<file path="config.mk">
export PLATFORM = ihp-sg13g2
export DESIGN_NAME = uart_trx
export DESIGN_NICKNAME = d
export VERILOG_FILES = /design/src/rtl/uart_trx.sv
export SDC_FILE = /design/constraint.sdc
export NUM_CORES = 1
export LEC_CHECK = 0
export BUFFER_PORTS_ARGS = -buffer_cell sg13g2_buf_2
export CORE_MARGIN = 20
export CORE_UTILIZATION = 55
export DETAILED_ROUTE_END_ITERATION = 8
export PLACE_DENSITY = 0.75
export SLEW_MARGIN = 20
export SYNTH_ARGS = -nofsm -noshare
export SYNTH_HDL_FRONTEND = slang
export SYNTH_SLANG_ARGS = --single-unit
</file>
<file path="constraint.sdc">
create_clock -name CLK_100MHz -period 3 [get_ports CLK_100MHz]
set_input_delay 0 -clock CLK_100MHz [delete_from_list [all_inputs] [get_ports CLK_100MHz]]
set_output_delay 0 -clock CLK_100MHz [all_outputs]
set_load 0.01 [all_outputs]
</file>
<file path="src/rtl/uart_trx.sv">
// UART transceiver: registered TX serializer, synchronized RX deserializer, FWFT RX FIFO.
// Optional parity on both directions when UART_PARITY_EN is defined.
module uart_trx #(
  parameter int DATA_BITS    = 8,
  parameter int CLKS_PER_BIT = 868,
  parameter int STOP_BITS    = 1,
  parameter int FIFO_DEPTH   = 16,
  parameter int PARITY_ODD   = 0
) (
  input  logic                          CLK_100MHz,
  input  logic                          Reset,
  input  logic [DATA_BITS-1:0]          TxData,
  input  logic                          TxValid,
  output logic                          TxReady,
  output logic                          Tx,
  input  logic                          Rx,
  output logic [DATA_BITS-1:0]          RxData,
  output logic                          RxValid,
  input  logic                          RxReady,
  output logic [$clog2(FIFO_DEPTH):0]   RxCount,
  output logic                          RxOverrun,
  output logic                          FrameError,
  output logic                          ParityError
);

  localparam int CW = $clog2(CLKS_PER_BIT);
  localparam int AW = $clog2(FIFO_DEPTH);
  localparam logic [CW-1:0] CNT_LAST = CW'(CLKS_PER_BIT - 1);
  localparam logic [CW-1:0] CNT_HALF = CW'(CLKS_PER_BIT / 2 - 1);
  localparam logic [3:0]    DBIT_LAST = 4'(DATA_BITS - 1);
  localparam logic [3:0]    SBIT_LAST = 4'(STOP_BITS - 1);

  if (DATA_BITS < 5 || DATA_BITS > 8 || CLKS_PER_BIT < 4 ||
      (STOP_BITS != 1 && STOP_BITS != 2) || FIFO_DEPTH < 2 || FIFO_DEPTH > 256 ||
      (FIFO_DEPTH & (FIFO_DEPTH - 1)) != 0 || (PARITY_ODD != 0 && PARITY_ODD != 1)) begin : g_param_check
    $error("uart_trx: illegal parameter value");
  end

`ifdef UART_PARITY_EN
  localparam logic PAR_ODD = (PARITY_ODD != 0);
  typedef enum logic [2:0] {S_IDLE, S_START, S_DATA, S_PARITY, S_STOP} state_t;
`else
  typedef enum logic [2:0] {S_IDLE, S_START, S_DATA, S_STOP} state_t;
`endif

  // ---------------- TX ----------------
  state_t               tx_state_q, tx_state_d;
  logic [CW-1:0]        tx_cnt_q, tx_cnt_d;
  logic [3:0]           tx_bit_q, tx_bit_d;
  logic [DATA_BITS-1:0] tx_shift_q, tx_shift_d;
  logic                 tx_q, tx_d;
  logic                 tx_last;
`ifdef UART_PARITY_EN
  logic                 tx_par_q, tx_par_d;
`endif

  assign tx_last = (tx_cnt_q == CNT_LAST);
  assign TxReady = (tx_state_q == S_IDLE);
  assign Tx      = tx_q;

  always_comb begin
    tx_state_d = tx_state_q;
    tx_cnt_d   = tx_cnt_q;
    tx_bit_d   = tx_bit_q;
    tx_shift_d = tx_shift_q;
    tx_d       = tx_q;
`ifdef UART_PARITY_EN
    tx_par_d   = tx_par_q;
`endif
    if (tx_state_q != S_IDLE) tx_cnt_d = tx_last ? '0 : tx_cnt_q + 1'b1;
    case (tx_state_q)
      S_IDLE: begin
        tx_d = 1'b1;
        if (TxValid) begin
          tx_state_d = S_START;
          tx_d       = 1'b0;
          tx_shift_d = TxData;
          tx_cnt_d   = '0;
`ifdef UART_PARITY_EN
          tx_par_d   = (^TxData) ^ PAR_ODD;
`endif
        end
      end
      S_START: if (tx_last) begin
        tx_state_d = S_DATA;
        tx_d       = tx_shift_q[0];
        tx_bit_d   = '0;
      end
      S_DATA: if (tx_last) begin
        tx_shift_d = tx_shift_q >> 1;
        if (tx_bit_q == DBIT_LAST) begin
`ifdef UART_PARITY_EN
          tx_state_d = S_PARITY;
          tx_d       = tx_par_q;
`else
          tx_state_d = S_STOP;
          tx_d       = 1'b1;
          tx_bit_d   = '0;
`endif
        end else begin
          tx_bit_d = tx_bit_q + 4'd1;
          tx_d     = tx_shift_q[1];
        end
      end
`ifdef UART_PARITY_EN
      S_PARITY: if (tx_last) begin
        tx_state_d = S_STOP;
        tx_d       = 1'b1;
        tx_bit_d   = '0;
      end
`endif
      S_STOP: if (tx_last) begin
        // Ready rises right after the last stop period, so a waiting frame starts one cycle later.
        if (tx_bit_q == SBIT_LAST) tx_state_d = S_IDLE;
        else                       tx_bit_d   = tx_bit_q + 4'd1;
      end
      default: tx_state_d = S_IDLE;
    endcase
  end

  always_ff @(posedge CLK_100MHz or posedge Reset) begin
    if (Reset) begin
      tx_state_q <= S_IDLE;
      tx_cnt_q   <= '0;
      tx_bit_q   <= '0;
      tx_shift_q <= '0;
      tx_q       <= 1'b1;
`ifdef UART_PARITY_EN
      tx_par_q   <= 1'b0;
`endif
    end else begin
      tx_state_q <= tx_state_d;
      tx_cnt_q   <= tx_cnt_d;
      tx_bit_q   <= tx_bit_d;
      tx_shift_q <= tx_shift_d;
      tx_q       <= tx_d;
`ifdef UART_PARITY_EN
      tx_par_q   <= tx_par_d;
`endif
    end
  end

  // ---------------- RX ----------------
  state_t               rx_state_q, rx_state_d;
  logic [CW-1:0]        rx_cnt_q, rx_cnt_d;
  logic [3:0]           rx_bit_q, rx_bit_d;
  logic [DATA_BITS-1:0] rx_shift_q, rx_shift_d;
  logic [1:0]           sync_q;
  logic                 rx_s, rx_prev_q, rx_last;
  logic                 rx_push_q, rx_push_d, fe_q, fe_d;
`ifdef UART_PARITY_EN
  logic                 rx_par_q, rx_par_d, pe_q, pe_d, rx_par_bad;
  assign rx_par_bad  = (^rx_shift_q) ^ rx_par_q ^ PAR_ODD;
  assign ParityError = pe_q;
`else
  assign ParityError = 1'b0;
`endif

  assign rx_s       = sync_q[1];
  assign rx_last    = (rx_cnt_q == CNT_LAST);
  assign FrameError = fe_q;

  always_comb begin
    rx_state_d = rx_state_q;
    rx_cnt_d   = rx_cnt_q;
    rx_bit_d   = rx_bit_q;
    rx_shift_d = rx_shift_q;
    rx_push_d  = 1'b0;
    fe_d       = 1'b0;
`ifdef UART_PARITY_EN
    rx_par_d   = rx_par_q;
    pe_d       = 1'b0;
`endif
    if (rx_state_q != S_IDLE) rx_cnt_d = rx_last ? '0 : rx_cnt_q + 1'b1;
    case (rx_state_q)
      // Edge rather than level detect: after a framing error the line must go high first.
      S_IDLE: if (rx_prev_q && !rx_s) begin
        rx_state_d = S_START;
        rx_cnt_d   = '0;
      end
      S_START: if (rx_cnt_q == CNT_HALF) begin
        rx_cnt_d   = '0;
        rx_bit_d   = '0;
        rx_state_d = rx_s ? S_IDLE : S_DATA;
      end
      S_DATA: if (rx_last) begin
        rx_shift_d = {rx_s, rx_shift_q[DATA_BITS-1:1]};
        if (rx_bit_q == DBIT_LAST) begin
`ifdef UART_PARITY_EN
          rx_state_d = S_PARITY;
`else
          rx_state_d = S_STOP;
`endif
        end else begin
          rx_bit_d = rx_bit_q + 4'd1;
        end
      end
`ifdef UART_PARITY_EN
      S_PARITY: if (rx_last) begin
        rx_par_d   = rx_s;
        rx_state_d = S_STOP;
      end
`endif
      S_STOP: if (rx_last) begin
        rx_state_d = S_IDLE;
        fe_d       = !rx_s;
`ifdef UART_PARITY_EN
        pe_d       = rx_par_bad;
        rx_push_d  = rx_s && !rx_par_bad;
`else
        rx_push_d  = rx_s;
`endif
      end
      default: rx_state_d = S_IDLE;
    endcase
  end

  always_ff @(posedge CLK_100MHz or posedge Reset) begin
    if (Reset) begin
      sync_q     <= 2'b11;
      rx_prev_q  <= 1'b1;
      rx_state_q <= S_IDLE;
      rx_cnt_q   <= '0;
      rx_bit_q   <= '0;
      rx_shift_q <= '0;
      rx_push_q  <= 1'b0;
      fe_q       <= 1'b0;
`ifdef UART_PARITY_EN
      rx_par_q   <= 1'b0;
      pe_q       <= 1'b0;
`endif
    end else begin
      sync_q     <= {sync_q[0], Rx};
      rx_prev_q  <= rx_s;
      rx_state_q <= rx_state_d;
      rx_cnt_q   <= rx_cnt_d;
      rx_bit_q   <= rx_bit_d;
      rx_shift_q <= rx_shift_d;
      rx_push_q  <= rx_push_d;
      fe_q       <= fe_d;
`ifdef UART_PARITY_EN
      rx_par_q   <= rx_par_d;
      pe_q       <= pe_d;
`endif
    end
  end

  // ---------------- RX FIFO (first-word fall-through) ----------------
  logic [DATA_BITS-1:0] mem_q [FIFO_DEPTH];
  logic [AW-1:0]        wr_q, rd_q;
  logic [AW:0]          cnt_q;
  logic                 full, pop, do_push, ovr_q;

  assign full    = (cnt_q == (AW+1)'(FIFO_DEPTH));
  assign pop     = RxReady && (cnt_q != '0);
  assign do_push = rx_push_q && (!full || pop);

  assign RxValid   = (cnt_q != '0);
  assign RxData    = RxValid ? mem_q[rd_q] : '0;
  assign RxCount   = cnt_q;
  assign RxOverrun = ovr_q;

  // rx_shift_q still holds the received byte the cycle after the stop sample.
  always_ff @(posedge CLK_100MHz) begin
    if (do_push) mem_q[wr_q] <= rx_shift_q;
  end

  always_ff @(posedge CLK_100MHz or posedge Reset) begin
    if (Reset) begin
      wr_q  <= '0;
      rd_q  <= '0;
      cnt_q <= '0;
      ovr_q <= 1'b0;
    end else begin
      if (do_push) wr_q <= wr_q + 1'b1;
      if (pop)     rd_q <= rd_q + 1'b1;
      case ({do_push, pop})
        2'b10:   cnt_q <= cnt_q + 1'b1;
        2'b01:   cnt_q <= cnt_q - 1'b1;
        default: cnt_q <= cnt_q;
      endcase
      ovr_q <= rx_push_q && full && !pop;
    end
  end

endmodule

</file>
==> results of run 1 <==
## power by group through the flow
stage	Combinational (mW)	Clock [mW]	Sequential, mW
after floorplan	0.113	0	3.62
after global placement	0.115	0	3.63
after detailed placement	0.118	0	3.64
after CTS	0.130	2.40	3.61
after global routing	0.149	2.51	3.61
final	0.133	2.37	3.61
## how the worst max path moves through the flow
stage                                  to  slack [ns]  cells past startpoint
CTS                             RxData[4]        1.11                      6
global route                    RxData[4]        1.01                      6
finish                          RxData[4]        1.12                      6
global placement    mem_q[9][6]$_DFFE_PP_        1.46                      5
detailed placement  mem_q[9][6]$_DFFE_PP_        1.41                      5
floorplan            FrameError$_DFF_PP0_        1.60                      1
## layer usage
layer	vias up	GRT usage (%)	share of wire (%)
Metal5	-	0	0
Metal1	3278	-	-
Metal3	82	12.8	46
Metal4	0	0	1.5
Metal2	2767	18.3	52
## worst max-delay path: cells and delay by family (launching register included)
| family | cells | cell delay (ns) |
|---|---|---|
| mux | 1 | 0.32 |
| compound gates | 2 | 0.26 |
| buf+inv | 2 | 0.54 |
| flops | 1 | 0.26 |
| simple gates | 1 | 0.12 |
## final cells by class
class | count | area share, %
Sequential cell | 196 | 47.6
Multi-Input combinational cell | 486 | 35.0
Clock buffer | 49 | 7.46
Tie cell | 129 | 4.64
Timing Repair Buffer | 105 | 4.64
Inverter | 20 | 0.540
Clock inverter | 4 | 0.108
## through the flow
stage	cell area, um^2	utilization [%]
floorplan	18700	-
global placement	18400	59.2
detailed placement	18400	59.2
CTS	20200	64.8
global route	20200	64.8
finish	20200	64.8
## what timing repair did
item                      4_1_cts  5_1_grt
hold buffers                   13        0
setup buffers                   0        0
hold endpoints to repair       25        0
## cell families after synthesis
family | after synthesis
muxes | 192
DFF | 196
xor gates and xnor gates | 17
and+or+nand+nor | 186
other | 2
AOI/OAI and AO/OA | 91
buffers and inverters | 105
## registers in the layout (all words and copies together) (netlist names)
register and count:
rx_bit_q 4, rx_cnt_q 10, wr_q 4, mem_q 128, RxCount 5, rd_q 4
rx_push_q 1, sync_q 2, rx_prev_q 1, tx_shift_q 8, tx_bit_q 4, FrameError 1
rx_shift_q 8, Tx 1, tx_state_q 2, tx_cnt_q 10, RxOverrun 1, rx_state_q 2
## cells in the final DEF, fill, tap and decap left out, types with 14 or more instances in the layout
| cell | count |
|---|---|
| inv_1 | 24 |
| mux2_1 | 160 |
| nand2_1 | 28 |
| buf_2 | 31 |
| buf_8 | 33 |
| buf_1 | 61 |
| nor2b_1 | 20 |
| nor3_1 | 15 |
| nor2_1 | 37 |
| tiehi | 128 |
| nand4_1 | 14 |
| nand3_1 | 24 |
| dfrbpq_1 | 196 |
| a21oi_1 | 26 |
| o21ai_1 | 31 |
| buf_16 | 16 |
| mux4_1 | 32 |
==> flow_summary.json, run 1 <==
{
  "clk_pin_slew_worst_paths_ns": 0.03,
  "synth_seq_area_share_pct": 54.1,
  "tapCellCount": 0,
  "synth.cell_area_um2": 17800,
  "crit_fanout": 8,
  "fin_cells": 989,
  "tightestPinTransition_ns": 0.693,
  "pwr_density_cell_nw_per_um2": 303,
  "fmax_mhz": 532,
  "grt_pass1_vias": 6542,
  "drive_gt1_share_pct": 8.59,
  "crit_arrival_ns": 1.88,
  "finalHoldViolCount": 0,
  "start_util_pct": 57.0,
  "drt-initial-drc-count": 305,
  "holdPathEnd": "sync_q[0]$_DFF_PP1_",
  "post_drt_wl_per_cell_um": 27.4,
  "firstDrtPassIters": 4,
  "cts_made_buffers": 49,
  "dp_slack_ns": 1.41,
  "synth_area_leaders": "dfrbpq_1, mux2_1, mux4_1, buf_4, o21ai_1",
  "comb_power_share_pct": 2.2,
  "skew_ns": 0.00561,
  "rows": 46,
  "wl_metal2_um": 14200,
  "synthFlopType": "dfrbpq_1",
  "coreArea_um2": 31100,
  "die_area_um2": 48300,
  "synth.largest_area_cell": "dfrbpq_1",
  "hold_ws_ns": 0.0988,
  "reg2reg_to": "mem_q[9][3]$_DFFE_PP_",
  "vias": 6127,
  "grt_start_max_net_pins": 17,
  "maxCapViolCount": 0,
  "synth_xor_area_share_pct": 1.39,
  "ys_seq_elements": 196,
  "drcViolationCount": 0,
  "hold_depth": 3,
  "swShare_pct": 14.6,
  "min_path_type": "in -> reg",
  "synth_top_area_share_pct": 54.1,
  "drv_fanout": 1,
  "synthCells": 789,
  "fillers": 1432,
  "wl_metal3_um": 12500,
  "yosysMostFrequentCell": "dfrbpq_1",
  "clkSinkCount": 196,
  "track_usage_pct": 7.64,
  "fin_tns_setup_ns": 0,
  "seqPwrFrac_pct": 59.1,
  "synthTopCellsByCount": "dfrbpq_1, mux2_1, nor2_1",
  "violations": "max-fanout violations",
  "syn_to_final_growth_pct": 13.5,
  "avgViaCountPerCell": 6.20,
  "startpoint_type": "flip-flop",
  "drt-total-wl_um": 27100,
  "fin_crit_ns": 1.88,
  "clock_latency_ns": 0.38,
  "cts_resized": 0,
  "cts_tree": "built",
  "worst_path_max_delay_cell": "buf_1",
  "peakVddDrop_mv": 10.3,
  "synthMuxAreaShare_pct": 23.2,
  "report.final.setup_viol": 0,
  "gp_congestion": 0.516,
  "synth_comb_area_leader": "multiplexers",
  "r2r_cells": 5,
  "dpl.hpwl_um": 19400,
  "io_buffers": 30,
  "p_switching_mw": 0.891,
  "clkPwrFrac_pct": 38.7,
  "yosysWarnings": 1,
  "period_share_pct": 62.7,
  "cts_buffer_depth": 3,
  "grt_pass1_wl_um": 43100,
  "slew_viol_final": 0,
  "die_w_um": 220,
  "finalPower_mw": 6.11,
  "antenna_found_initial": 0,
  "min_from": "Rx",
  "antenna_cells": 0,
  "critical_path_required_ns": 3.00,
  "cp-end-kind": "primary output",
  "rsz0062_at_grt": "no",
  "synth.avg_cell_area_um2": 22.5,
  "maxSlewHeadroom_pct": 72.4,
  "htreeDepth": 5,
  "worstSetupStartpoint": "rd_q[0]$_DFFE_PP0P_",
  "nNetsFinal": 1000,
  "power_leakage_nw": 820,
  "synth_simple_gate_area_share_pct": 9.71,
  "r2r_slack_ns": 1.40,
  "placed_cells": 923,
  "setup_ws_ns": 1.12,
  "die_height_um": 220,
  "antenna_left": 0,
  "multi_input_area_um2": 7050,
  "synth_compound_area_share_pct": 5.39,
  "status": "finished, violations left",
  "grt-ovfl-total": 0,
  "ff_latch_area_um2": 9600,
  "cp_slowest_stage_delay_ns": 0.39,
  "r2r-start": "RxCount[0]$_DFFE_PP0P_",
  "crit_type": "reg -> out",
  "internal_power_mw": 5.21,
  "io_pins": 32,
  "netlist-cell-type-count": 37,
  "cts_root_buf": "buf_8",
  "dr_wl_metal4_um": 414,
  "cp_cell_sequence": "buf_1, mux4_1, nor2b_1, a21oi_1, a221oi_1, buf_2"
}
Note: power is estimated with default switching activity, not from simulation.
==> inputs of run 2 (changes only) <==
- PLACE_DENSITY: 0.75 -> 0.78
- clock period: 3 -> 1.5 ns (I/O delays scaled with it)
==> run 2 against run 1 <==
Against the previous run:
- the run still ends with max-fanout violations unresolved
- sequential power up 100%
- register-to-register slack got worse by 1.3 ns
- non-clock buffer count up 16
- sequential cell count unchanged
==> flow_summary.json, run 2 (same netlist as run 1, synthesis figures left out) <==
{
  "status": "finished, violations left",
  "violations": "max-fanout violations",
  "tapCellCount": 0,
  "drt-initial-drc-count": 264,
  "finalPower_mw": 12.2,
  "cp_slowest_stage_delay_ns": 0.22,
  "dpl.hpwl_um": 20200,
  "gp_congestion": 0.508,
  "rows": 46,
  "setup_ws_ns": 0.0667,
  "peakVddDrop_mv": 7.42,
  "grt-ovfl-total": 0,
  "period_share_pct": 95.6,
  "drt-total-wl_um": 27600,
  "io_buffers": 30,
  "clk_pin_slew_worst_paths_ns": 0.03,
  "cts_tree": "built",
  "cts_buffer_depth": 3,
  "largest_register_ffs": 128,
  "drive_gt1_share_pct": 11.2,
  "vias": 6188,
  "final_common_cell": "dfrbpq_1",
  "maxCapViolCount": 0,
  "clock_latency_ns": 0.38,
  "grt_pass1_wl_um": 43700,
  "crit_buf_inv": 3,
  "slew_viol_final": 0,
  "fin_crit_ns": 1.43,
  "start_util_pct": 57.0,
  "fillers": 1374,
  "clkSinkCount": 196,
  "report.final.setup_viol": 0,
  "fin_area_um2": 20400,
  "crit_family": "buffers and inverters",
  "placed_cells": 937,
  "antenna_cells": 0,
  "finalHoldViolCount": 0,
  "final_core_util_pct": 65.7,
  "die_w_um": 220,
  "fin_cells": 1005,
  "die_height_um": 220,
  "cts_made_buffers": 49,
  "antenna_found_initial": 0,
  "nNetsFinal": 1016,
  "min_path_type": "in -> reg",
  "syn_to_final_growth_pct": 15.1,
  "crit_arrival_ns": 1.43,
  "cp-end-kind": "primary output",
  "top_register": "mem_q",
  "firstDrtPassIters": 4,
  "die_area_um2": 48300,
  "rsz0062_at_grt": "yes",
  "top_regs": "mem_q x128, rx_cnt_q x10, tx_cnt_q x10",
  "maxSlewHeadroom_pct": 77.6,
  "power_leakage_nw": 814,
  "drv_fanout": 1,
  "post_drt_wl_per_cell_um": 27.5,
  "dp_slack_ns": 0.0715,
  "tightestPinTransition_ns": 0.562,
  "placed_cell_area_um2": 18600,
  "htreeDepth": 5,
  "avgViaCountPerCell": 6.16,
  "worst_path_max_delay_cell": "dfrbpq_2",
  "grt_pass1_vias": 6681,
  "hold_ws_ns": 0.114,
  "fmax_mhz": 698,
  "crit_type": "reg -> out",
  "final_cell_mix": "dfrbpq_1, mux2_1, tiehi",
  "coreArea_um2": 31100,
  "io_pins": 32,
  "cts_root_buf": "buf_8",
  "critical_path_required_ns": 1.50,
  "grt_start_max_net_pins": 17,
  "pwr_density_cell_nw_per_um2": 597,
  "cp_cell_sequence": "buf_16, buf_4, mux4_1, a21oi_2, a221oi_1, buf_2",
  "skew_ns": 0.0160,
  "startpoint_type": "flip-flop",
  "crit_fanout": 8,
  "drcViolationCount": 0,
  "fin_tns_setup_ns": 0,
  "antenna_left": 0,
  "track_usage_pct": 7.72
}
[run 2: cell count changes in the layout (fill, tap and decap cells not counted), moves of 3 or more]
cell	delta
buf_8	+3
dfrbpq_1	-3
buf_4	+3
buf_1	-4
buf_2	+13
dfrbpq_2	+3
[run 2: worst paths after layout]
check,startpoint,endpoint,slack [ns],cells past startpoint
max in group asynchronous,Reset,tx_cnt_q[5]$_DFF_PP0_,0.65,5
worst max-delay path,rd_q[0]$_DFFE_PP0P_,RxData[4],0.07,6
worst min register to register,sync_q[0]$_DFF_PP1_,sync_q[1]$_DFF_PP1_,0.19,0
worst max register to register,RxCount[3]$_DFFE_PP0P_,mem_q[14][5]$_DFFE_PP_,0.10,5
min in group asynchronous,Reset,FrameError$_DFF_PP0_,0.33,3
worst min-delay path,Rx,sync_q[0]$_DFF_PP1_,0.11,3
[run 2: worst min-delay path, delay by kind of cell]
kind / cells / cell delay, ns
buf+inv: 3 / 0.45
[run 2: area by class of cell]
cell class / instances / area, um^2 / area share, %
Clock buffer: 49 / 1500 / 7.36
Clock inverter: 4 / 21.8 / 0.107
Inverter: 20 / 109 / 0.533
Multi-Input combinational cell: 486 / 7080 / 34.6
Sequential cell: 196 / 9610 / 47.0
Tie cell: 129 / 936 / 4.58
Timing Repair Buffer: 121 / 1180 / 5.80
[run 2: layer usage]
| layer | part of all wire (%) | vias up | global-route usage, % | routed length, um |
|---|---|---|---|---|
| Metal5 | 0 | - | 0 | 0 |
| Metal2 | 54 | 2779 | 19.3 | 14800 |
| Metal4 | 2.0 | 0 | 0.137 | 549 |
| Metal1 | - | 3301 | - | - |
| Metal3 | 44 | 108 | 12.3 | 12300 |
[run 2: timing repair]
item | 4_1_cts | 5_1_grt
gates resized for setup | 9 | 14
setup buffers | 1 | 1
pin swaps | 2 | 1
hold buffers | 13 | 0
hold endpoints to repair | 21 | 0
setup endpoints to repair | 8 | 25
[run 2: power by group]
part | internal [mW] | switching, mW | total [mW]
Clock | 3.17 | 1.56 | 4.73
Combinational | 0.103 | 0.162 | 0.266
Sequential | 7.15 | 0.0617 | 7.21
Total | 10.4 | 1.78 | 12.2
==> inputs of run 3 (changes only) <==
- CELL_PAD_IN_SITES_DETAIL_PLACEMENT: not set -> 0
- CELL_PAD_IN_SITES_GLOBAL_PLACEMENT: not set -> 1
- CORE_UTILIZATION: 55 -> 47
- PLACE_DENSITY: 0.78 -> not set
- PLACE_DENSITY_LB_ADDON: not set -> 0.1
==> run 3 against run 2 <==
Against the previous run:
- the run still ends with max-fanout violations unresolved
- via count increased by 3.5%
- maximum frequency rose by 0.17%
- final area increased by 1.5%
- clock power barely moved
- critical path type unchanged
==> flow_summary.json, run 3 (same netlist as run 1, synthesis figures left out) <==
{
  "startpoint_type": "flip-flop",
  "top_register": "mem_q",
  "setup_ws_ns": 0.0692,
  "fillers": 1867,
  "tapCellCount": 0,
  "antenna_left": 0,
  "drive_gt1_share_pct": 12.8,
  "cts_made_buffers": 49,
  "die_w_um": 234,
  "die_height_um": 234,
  "crit_arrival_ns": 1.43,
  "die_area_um2": 54900,
  "rows": 50,
  "crit_type": "reg -> out",
  "syn_to_final_growth_pct": 16.9,
  "io_pins": 32,
  "status": "finished, violations left",
  "fmax_mhz": 699,
  "drt-total-wl_um": 31100,
  "clkPwrFrac_pct": 38.9,
  "report.final.setup_viol": 0,
  "track_usage_pct": 7.54,
  "slew_viol_final": 0,
  "vias": 6407,
  "clkSinkCount": 196,
  "final_cell_mix": "dfrbpq_1, mux2_1, tiehi",
  "antenna_found_initial": 0,
  "p_switching_mw": 1.82,
  "drt-initial-drc-count": 285,
  "skew_ns": 0.00644,
  "avgViaCountPerCell": 6.26,
  "crit_fanout": 5,
  "coreArea_um2": 36700,
  "final_common_cell": "dfrbpq_1",
  "seqPwrFrac_pct": 58.9,
  "maxSlewHeadroom_pct": 79.0,
  "firstDrtPassIters": 4,
  "drcViolationCount": 0,
  "tightestPinTransition_ns": 0.526,
  "clock_latency_ns": 0.37,
  "htreeDepth": 5,
  "dr_wl_metal4_um": 591,
  "internal_power_mw": 10.4,
  "min_path_type": "in -> reg",
  "finalPower_mw": 12.2,
  "critical_path_required_ns": 1.50,
  "comb_power_share_pct": 2.2,
  "cts_buffer_depth": 3,
  "wl_metal3_um": 14000,
  "finalHoldViolCount": 0,
  "maxCapViolCount": 0,
  "fin_crit_ns": 1.43,
  "dp_slack_ns": 0.0855,
  "io_buffers": 30,
  "rsz0062_at_grt": "yes",
  "power_leakage_nw": 1130,
  "swShare_pct": 14.8,
  "peakVddDrop_mv": 10.8,
  "grt_start_max_net_pins": 17,
  "cp-end-kind": "primary output",
  "pwr_density_cell_nw_per_um2": 590,
  "nNetsFinal": 1034,
  "grt-ovfl-total": 0,
  "clk_pin_slew_worst_paths_ns": 0.03,
  "top_regs": "mem_q x128, rx_cnt_q x10, tx_cnt_q x10",
  "drv_fanout": 1,
  "cts_root_buf": "buf_8",
  "gp_congestion": 0.509,
  "antenna_cells": 0,
  "post_drt_wl_per_cell_um": 30.4,
  "period_share_pct": 95.4,
  "cts_tree": "built",
  "start_util_pct": 48.4,
  "grt_pass1_wl_um": 48000,
  "largest_register_ffs": 128,
  "violations": "max-fanout violations",
  "wl_metal2_um": 16500,
  "dpl.hpwl_um": 22400,
  "grt_pass1_vias": 6912
}
-- run 3: changes by cell type in the layout (fill, tap and decap cells not counted), sizes merged --
cell and change:
buf +18
-- run 3: worst paths after layout --
| path | from | to | slack [ns] | cells past startpoint |
|---|---|---|---|---|
| max in group asynchronous | Reset | tx_cnt_q[7]$_DFF_PP0_ | 0.70 | 5 |
| worst min-delay path | Rx | sync_q[0]$_DFF_PP1_ | 0.1 | 3 |
| worst min register to register | sync_q[0]$_DFF_PP1_ | sync_q[1]$_DFF_PP1_ | 0.19 | 0 |
| worst max-delay path | rd_q[0]$_DFFE_PP0P_ | RxData[2] | 0.07 | 7 |
| min in group asynchronous | Reset | rx_cnt_q[1]$_DFF_PP0_ | 0.34 | 3 |
| worst max register to register | RxCount[3]$_DFFE_PP0P_ | mem_q[10][2]$_DFFE_PP_ | 0.11 | 6 |
-- run 3: worst max-delay path, cell delays in order (launching register included) --
cell and delay, ns:
dfrbpq_2 0.20, buf_8 0.09, buf_16 0.08, mux4_1 0.22, nor2b_2 0.13, a21oi_2 0.05
a221oi_1 0.16, buf_2 0.13
-- run 3: what timing repair did --
action                                  in CTS  in global routing
setup buffers                                0                  6
endpoints found under the setup margin       8                 16
hold endpoints to repair                    19                  0
hold buffers                                13                  0
pin swaps                                    1                  4
gates resized for setup                     14                 18
gates cloned                                 0                  0
-- run 3: layout make-up --
cell class / count / area (um^2) / share of cell area (%)
Sequential cell: 196 / 9610 / 46.3
Multi-Input combinational cell: 486 / 7110 / 34.3
Clock buffer: 49 / 1500 / 7.25
Timing Repair Buffer: 139 / 1460 / 7.02
Tie cell: 129 / 936 / 4.51
Inverter: 20 / 109 / 0.525
Clock inverter: 4 / 21.8 / 0.105
-- run 3: metal layers --
| metal | track usage (%) | part of all wire [%] |
|---|---|---|
| Metal2 | 18.5 | 53 |
| Metal4 | 0.00799 | 1.9 |
| Metal5 | 0 | 0 |
| Metal3 | 12.3 | 45 |
-- run 3: power groups by stage --
stage,registers (mW),clock network [mW],logic [mW]
2_1_floorplan,7.25,0,0.226
3_3_place_gp,7.27,0,0.234
3_5_place_dp,7.28,0,0.238
4_1_cts,7.21,4.82,0.260
5_1_grt,7.22,5.04,0.298
6_report,7.21,4.76,0.268
-- run 3: per-stage QoR --
stage                     cell area [um^2]  hold WS [ns]  TNS, ns  instances  util (%)
after global placement               18800         0.110        0        951      51.2
final                                20700        0.0978        0       1023      56.6
after CTS                            20600        0.0759        0       1017      56.1
after detailed placement             18800         0.112        0        951      51.2
after global routing                 20700        0.0737   -0.148       1023      56.6
after floorplan                      18700        0.0508        0        916         -
